===== config.mk =====
export PLATFORM = asap7
export DESIGN_NAME = tx_frame_scheduler_flat
export DESIGN_NICKNAME = d
export VERILOG_FILES = /design/src/rtl/tx_frame_scheduler_if.sv /design/src/rtl/tx_frame_scheduler.sv /design/src/flat_wrapper.sv
export SDC_FILE = /design/constraint.sdc
export NUM_CORES = 1
export LEC_CHECK = 0
export ABC_AREA = 1
export BUFFER_PORTS_ARGS = -buffer_cell BUFx2_ASAP7_75t_R
export CAP_MARGIN = 20
export CORE_ASPECT_RATIO = 1.75
export CORE_MARGIN = 1
export CORE_UTILIZATION = 55
export CORNER = TC
export DETAILED_ROUTE_END_ITERATION = 8
export PLACE_DENSITY = 0.82
export SYNTH_ARGS = -nofsm -noshare
export SYNTH_HDL_FRONTEND = slang
export SYNTH_SLANG_ARGS = --single-unit

===== constraint.sdc =====
# times in ps, capacitances in fF
create_clock -name clk -period 580 [get_ports clk]
set_input_delay 58 -clock clk [delete_from_list [all_inputs] [get_ports clk]]
set_output_delay 58 -clock clk [all_outputs]
set_load 10 [all_outputs]

===== src/rtl/tx_frame_scheduler_if.sv =====
// ---------------------------------------------------------------------------
// tx_frame_scheduler_if
// Bundles the requester-side and Tx-core-side signals of the frame scheduler.
//   req       : per-requester transmit request (level)
//   req_data  : packed requester bytes, requester i at [i*n +: n]
//   req_par   : per-requester parity enable
//   pause     : blocks new grants while high
//   gnt       : one-hot owner of the Tx core
//   ack       : one-cycle accept pulse to the winner
//   done      : one-cycle pulse to the owner on the last frame cycle
//   busy      : scheduler not idle
//   tx_start  : start pulse to the Tx core
//   tx_d      : frame data to the Tx core
//   tx_parity : parity enable to the Tx core
// master : requester / environment side (drives requests, observes results)
// slave  : scheduler side (consumes requests, drives grants and core controls)
// ---------------------------------------------------------------------------
interface tx_frame_scheduler_if #(
    parameter int N_REQ = 4,
    parameter int n     = 8
);
    logic [N_REQ-1:0]   req;
    logic [N_REQ*n-1:0] req_data;
    logic [N_REQ-1:0]   req_par;
    logic               pause;
    logic [N_REQ-1:0]   gnt;
    logic [N_REQ-1:0]   ack;
    logic [N_REQ-1:0]   done;
    logic               busy;
    logic               tx_start;
    logic [n-1:0]       tx_d;
    logic               tx_parity;

    modport master (
        output req, req_data, req_par, pause,
        input  gnt, ack, done, busy, tx_start, tx_d, tx_parity
    );

    modport slave (
        input  req, req_data, req_par, pause,
        output gnt, ack, done, busy, tx_start, tx_d, tx_parity
    );
endinterface


===== src/rtl/tx_frame_scheduler.sv =====
// ---------------------------------------------------------------------------
// tx_frame_scheduler
// Round-robin arbiter sharing one UART Tx serializer between N_REQ byte
// producers. One requester is accepted at a time; the core is held for one
// full frame plus GAP_CYCLES idle cycles before the next grant.
// Ports:
//   clk   : single clock, the Tx core shifts one bit per clk
//   rst_n : asynchronous active-low reset
//   bus   : tx_frame_scheduler_if.slave (requests in, grant/core controls out)
// ---------------------------------------------------------------------------
module tx_frame_scheduler #(
    parameter int N_REQ      = 4,
    parameter int n          = 8,
    parameter int GAP_CYCLES = 1
) (
    input  logic                  clk,
    input  logic                  rst_n,
    tx_frame_scheduler_if.slave   bus
);
    localparam int PW = $clog2(N_REQ);
    localparam int CW = $clog2(n + 4);

    localparam logic [1:0] S_IDLE = 2'd0;
    localparam logic [1:0] S_LOAD = 2'd1;
    localparam logic [1:0] S_SEND = 2'd2;
    localparam logic [1:0] S_GAP  = 2'd3;

    localparam logic [PW:0] NREQ_W = (PW+1)'(N_REQ);

    logic [1:0]       r_state;
    logic [PW-1:0]    r_ptr;
    logic [PW-1:0]    r_win;
    logic [CW-1:0]    r_cnt;
    logic [3:0]       r_gapCnt;
    logic [N_REQ-1:0] r_gnt;
    logic [N_REQ-1:0] r_ack;
    logic [N_REQ-1:0] r_done;
    logic             r_busy;
    logic             r_txStart;
    logic [n-1:0]     r_txD;
    logic             r_txPar;

    logic [2*N_REQ-1:0] w_reqDbl;
    logic [N_REQ-1:0]   w_rot;
    logic [PW-1:0]      w_offset;
    logic [PW:0]        w_sum;
    logic [PW:0]        w_wrap;
    logic [PW-1:0]      w_winner;
    logic [N_REQ-1:0]   w_winOh;
    logic [n-1:0]       w_selData;
    logic               w_selPar;
    logic [CW-1:0]      w_lastCnt;
    logic [CW-1:0]      w_doneAt;

    // Rotate the request vector so bit 0 is the requester at ptr; the lowest
    // set bit of the rotated vector is then the round-robin winner's offset.
    assign w_reqDbl = {bus.req, bus.req} >> r_ptr;
    assign w_rot    = w_reqDbl[N_REQ-1:0];

    always_comb begin
        w_offset = '0;
        for (int k = N_REQ - 1; k >= 0; k--) begin
            if (w_rot[k]) begin
                w_offset = PW'(k);
            end
        end
    end

    assign w_sum    = {1'b0, r_ptr} + {1'b0, w_offset};
    assign w_wrap   = w_sum - NREQ_W;
    assign w_winner = (w_sum >= NREQ_W) ? w_wrap[PW-1:0] : w_sum[PW-1:0];
    assign w_winOh  = N_REQ'(1) << w_winner;

    // Byte and parity select for the winner, captured on the IDLE->LOAD edge.
    always_comb begin
        w_selData = '0;
        w_selPar  = 1'b0;
        for (int k = 0; k < N_REQ; k++) begin
            if (w_winner == PW'(k)) begin
                w_selData = bus.req_data[k*n +: n];
                w_selPar  = bus.req_par[k];
            end
        end
    end

    // Frame is start + n data + optional parity + stop. done is registered,
    // so it is loaded one count before the final SEND cycle.
    assign w_lastCnt = r_txPar ? CW'(n + 2) : CW'(n + 1);
    assign w_doneAt  = r_txPar ? CW'(n + 1) : CW'(n);

    // Main FSM. Pulse outputs default low each cycle and are only raised
    // on the edge entering the cycle in which they must be visible.
    always_ff @(posedge clk or negedge rst_n) begin
        if (!rst_n) begin
            r_state   <= S_IDLE;
            r_ptr     <= '0;
            r_win     <= '0;
            r_cnt     <= '0;
            r_gapCnt  <= '0;
            r_gnt     <= '0;
            r_ack     <= '0;
            r_done    <= '0;
            r_busy    <= 1'b0;
            r_txStart <= 1'b0;
            r_txD     <= '0;
            r_txPar   <= 1'b0;
        end else begin
            r_ack     <= '0;
            r_done    <= '0;
            r_txStart <= 1'b0;
            case (r_state)
                S_IDLE: begin
                    if (!bus.pause && (bus.req != '0)) begin
                        r_state   <= S_LOAD;
                        r_win     <= w_winner;
                        r_gnt     <= w_winOh;
                        r_ack     <= w_winOh;
                        r_txStart <= 1'b1;
                        r_busy    <= 1'b1;
                        r_txD     <= w_selData;
                        r_txPar   <= w_selPar;
                    end
                end
                S_LOAD: begin
                    r_ptr   <= (r_win == PW'(N_REQ - 1)) ? '0 : r_win + 1'b1;
                    r_cnt   <= '0;
                    r_state <= S_SEND;
                end
                S_SEND: begin
                    if (r_cnt == w_doneAt) begin
                        r_done <= r_gnt;
                    end
                    if (r_cnt == w_lastCnt) begin
                        r_cnt <= '0;
                        r_gnt <= '0;
                        if (GAP_CYCLES > 0) begin
                            r_gapCnt <= '0;
                            r_state  <= S_GAP;
                        end else begin
                            r_busy  <= 1'b0;
                            r_state <= S_IDLE;
                        end
                    end else begin
                        r_cnt <= r_cnt + 1'b1;
                    end
                end
                default: begin
                    if (r_gapCnt == 4'(GAP_CYCLES - 1)) begin
                        r_gapCnt <= '0;
                        r_busy   <= 1'b0;
                        r_state  <= S_IDLE;
                    end else begin
                        r_gapCnt <= r_gapCnt + 1'b1;
                    end
                end
            endcase
        end
    end

    assign bus.gnt       = r_gnt;
    assign bus.ack       = r_ack;
    assign bus.done      = r_done;
    assign bus.busy      = r_busy;
    assign bus.tx_start  = r_txStart;
    assign bus.tx_d      = r_txD;
    assign bus.tx_parity = r_txPar;
endmodule


===== src/flat_wrapper.sv =====
// flat-port wrapper written by rule: the top's interface ports become plain ports
module tx_frame_scheduler_flat 
#(
    parameter int N_REQ      = 4,
    parameter int n          = 8,
    parameter int GAP_CYCLES = 1
)
  (clk, rst_n, bus_req, bus_req_data, bus_req_par, bus_pause, bus_gnt, bus_ack, bus_done, bus_busy, bus_tx_start, bus_tx_d, bus_tx_parity);
  tx_frame_scheduler_if #(.N_REQ(N_REQ), .n(n)) bus_i ();
  input  logic clk;
  input  logic rst_n;
  input wire logic [$bits(bus_i.req)-1:0] bus_req;
  input wire logic [$bits(bus_i.req_data)-1:0] bus_req_data;
  input wire logic [$bits(bus_i.req_par)-1:0] bus_req_par;
  input wire logic [$bits(bus_i.pause)-1:0] bus_pause;
  output wire logic [$bits(bus_i.gnt)-1:0] bus_gnt;
  output wire logic [$bits(bus_i.ack)-1:0] bus_ack;
  output wire logic [$bits(bus_i.done)-1:0] bus_done;
  output wire logic [$bits(bus_i.busy)-1:0] bus_busy;
  output wire logic [$bits(bus_i.tx_start)-1:0] bus_tx_start;
  output wire logic [$bits(bus_i.tx_d)-1:0] bus_tx_d;
  output wire logic [$bits(bus_i.tx_parity)-1:0] bus_tx_parity;
  assign bus_i.req = bus_req;
  assign bus_i.req_data = bus_req_data;
  assign bus_i.req_par = bus_req_par;
  assign bus_i.pause = bus_pause;
  assign bus_gnt = bus_i.gnt;
  assign bus_ack = bus_i.ack;
  assign bus_done = bus_i.done;
  assign bus_busy = bus_i.busy;
  assign bus_tx_start = bus_i.tx_start;
  assign bus_tx_d = bus_i.tx_d;
  assign bus_tx_parity = bus_i.tx_parity;
  tx_frame_scheduler #(.N_REQ(N_REQ), .n(n), .GAP_CYCLES(GAP_CYCLES)) u_core (.clk(clk), .rst_n(rst_n), .bus(bus_i));
endmodule

==> metrics.txt <==
status complete, no violations; Worst-Skew Late Latency about 54 ps; clk buf depth 2; drt drc 0; main area contributors after synthesis DFFASRHQNx1 (39%), NOR2x1 (9.4%), OAI21x1 (8.0%); RSZ-0062 raised after global routing false; worst-margin pin slew approximately 170 ps; initial core utilization a little under three fifths; commonest non-fill, non-tap cell in the layout BUFx2; CTS tree built; area delta synth->final 23.4%; Setup-failing EPs final 0; DRT Pass-1 Iters 2; Final Hold Viols 0; post-route ant nets 0; # resized after CTS 0; Syn Std Cell Area between 30 and 40 µm²; P per Cell Area roughly 12000 nW/µm²; die area slightly above 100 µm²; Yosys reg bits 37; Diodes inserted 0; TritonCTS buffer count 5; Synth cell types 27; max cap viols 0; area share of the largest cell type after synthesis between 30 and 40%; Peak VDD IR 0.00314 V; DR vias approximately 2600; wire per inst approximately 1.4 µm; Nets ~430; Leakage Power around 29 nW; CP startpoint kind register; total number of H-tree levels 2; worst clock skew 4.74 ps; First DRT Iteration DRCs 46; port buffer count 65; Setup Fix Bufs, Post-CTS 0; Inst Count DP 455; Avg Cell Area, Syn ~0.13 µm²; CORE AREA 64.3 µm²; hold_ws between 15 and 20 ps; FMAX ~2100 MHz; Hold Buf Count CTS 0; CP arrival 512 ps; WS Path Type register to register; row cnt 39; commonest cells after routing, fill and taps aside BUFx2 (71), INVx1 (54), NOR2x1 (39); synthesis warning total 1; DP HPWL between 500 and 600 µm; Die Wd about 8 µm; CP endpoint kind register; Crit path required time about 620 ps; Mapped Cells approximately 280; share of cells above drive strength 1 27.0%; post-synthesis sequential area ratio roughly two fifths; Tcrit/Tclk final about four fifths; vias in the first global route roughly 2600; Hold Path Class primary input to register; pins over their slew limit 0; Clock Root Buffer BUFx2; grt ovf 0; Vert. Die Dim between 10 and 15 µm; Total GRT Usage roughly 8.3%; final WL 665 µm; Slew HR a little under half; Reg clk slew, reported paths between 30 and 40 ps; largest net degree at the start of global routing 38; Placer Congestion 0.557; Non-Filler Instances between 400 and 500; Vias/cell 5.72; leading area contributor after synthesis DFFASRHQNx1; Sum Neg Setup Slack 0 ps; clock tree sinks 37; Final min period ~470 ps; first-pass GRT wire length 1130 µm; crit-path max FO 14; I/O Pins 66
-- layout make-up --
cell class | count | area (µm²)
tie | 37 | 1.62
fill | 359 | 19.3
multi-input combinational | 179 | 18.9
inverter | 58 | 2.62
sequential | 37 | 14.0
clock inverter | 2 | 0.175
timing repair buffer | 66 | 4.83
tap | 78 | 2.27
clock buffer | 6 | 0.437
-- final timing paths --
kind / depth (start not counted) / start / slack, ps / to
min in group asynchronous: 1 / rst_n / 21 / u_core.bus.tx_d[6]
max in group asynchronous: 1 / rst_n / 515 / u_core.bus.tx_d[5]
hold / removal: 3 / bus_req_data[17] / 17 / u_core.bus.tx_d[1]
hold reg to reg: 2 / u_core.bus.gnt[3] / 66 / u_core.bus.done[3]
setup reg to reg: 10 / u_core.r_ptr[0] / 107 / u_core.bus.gnt[2]
setup / recovery: 10 / u_core.r_ptr[0] / 107 / u_core.bus.gnt[2]
-- cells by family (layout without fill, tap and decap cells) --
family / count (synthesis) / count (layout) / synth area share, %
simple gates: 96 / 96 / 25.5
compound gates: 79 / 79 / 24.8
buf+inv: 65 / 132 / 9.29
flops: 37 / 37 / 38.5
xor+xnor: 4 / 4 / 1.76
other cells: 1 / 37 / 0.120
-- stage by stage --
step / power, W / utilization [%] / instance area [µm²] / setup WS (ps)
after global placement: 0.000519 / 69.0 / 44.3 / 127
after CTS: 0.000561 / 69.9 / 44.9 / 109
final: 0.000558 / 69.9 / 44.9 / 107
after global routing: 0.000580 / 69.9 / 44.9 / 90.5
after detailed placement: 0.000523 / 69.0 / 44.3 / 116
after floorplan: 0.000481 / - / 38.0 / 220
-- cell usage after synthesis --
master,instances
AOI22x1,9
AO32x1,2
OAI21x1,25
NOR2x1,39
AND2x2,10
AO21x1,16
INVx3,2
AO21x2,1
BUFx2,4
NAND3x1,1
XOR2x2,4
BUFx4f,1
TIEHIx1,1
NOR3x1,3
NAND2x1,14
INVx1,54
NOR2x2,4
AND3x1,19
OA211x2,1
BUFx12f,1
BUFx3,1
INVx2,2
AND2x4,1
AOI21x1,23
AO22x1,2
DFFASRHQNx1,37
NAND2x2,5
-- worst max-delay path, cell delays in order, from the launching register on --
cell and delay [ps]:
DFFASRHQNx1 129, INVx3 42, NAND2x1 22, AOI21x1 21
NOR2x2 23, INVx1 20, NOR2x1 16, XOR2x2 50
AOI21x1 69, AND2x2 40, AO21x1 16
-- state kept, by name, indices dropped and copies added (netlist names), 2 cells and up --
register	flops
u_core.r_state	2
u_core.r_ptr	2
u_core.bus.ack	4
u_core.r_gapCnt	4
u_core.r_win	2
u_core.r_cnt	4
u_core.bus.done	4
u_core.bus.tx_d	8
u_core.bus.gnt	4
-- power breakdown --
part | switching [W] | internal [W]
Clock | 0.0000269 | 0.0000121
Sequential | 0.0000216 | 0.000100
Combinational | 0.000272 | 0.000125
-- layer usage --
| metal | routed length (µm) | GRT usage [%] | share of wire (%) |
|---|---|---|---|
| M5 | 35 | 3.47 | 5.3 |
| M6 | 0 | 0 | 0 |
| M2 | 212 | 16.2 | 32 |
| M4 | 59 | 2.46 | 8.9 |
| M3 | 358 | 18.5 | 54 |
| M7 | 0 | 0 | 0 |
(Power assumes the default switching activity.)
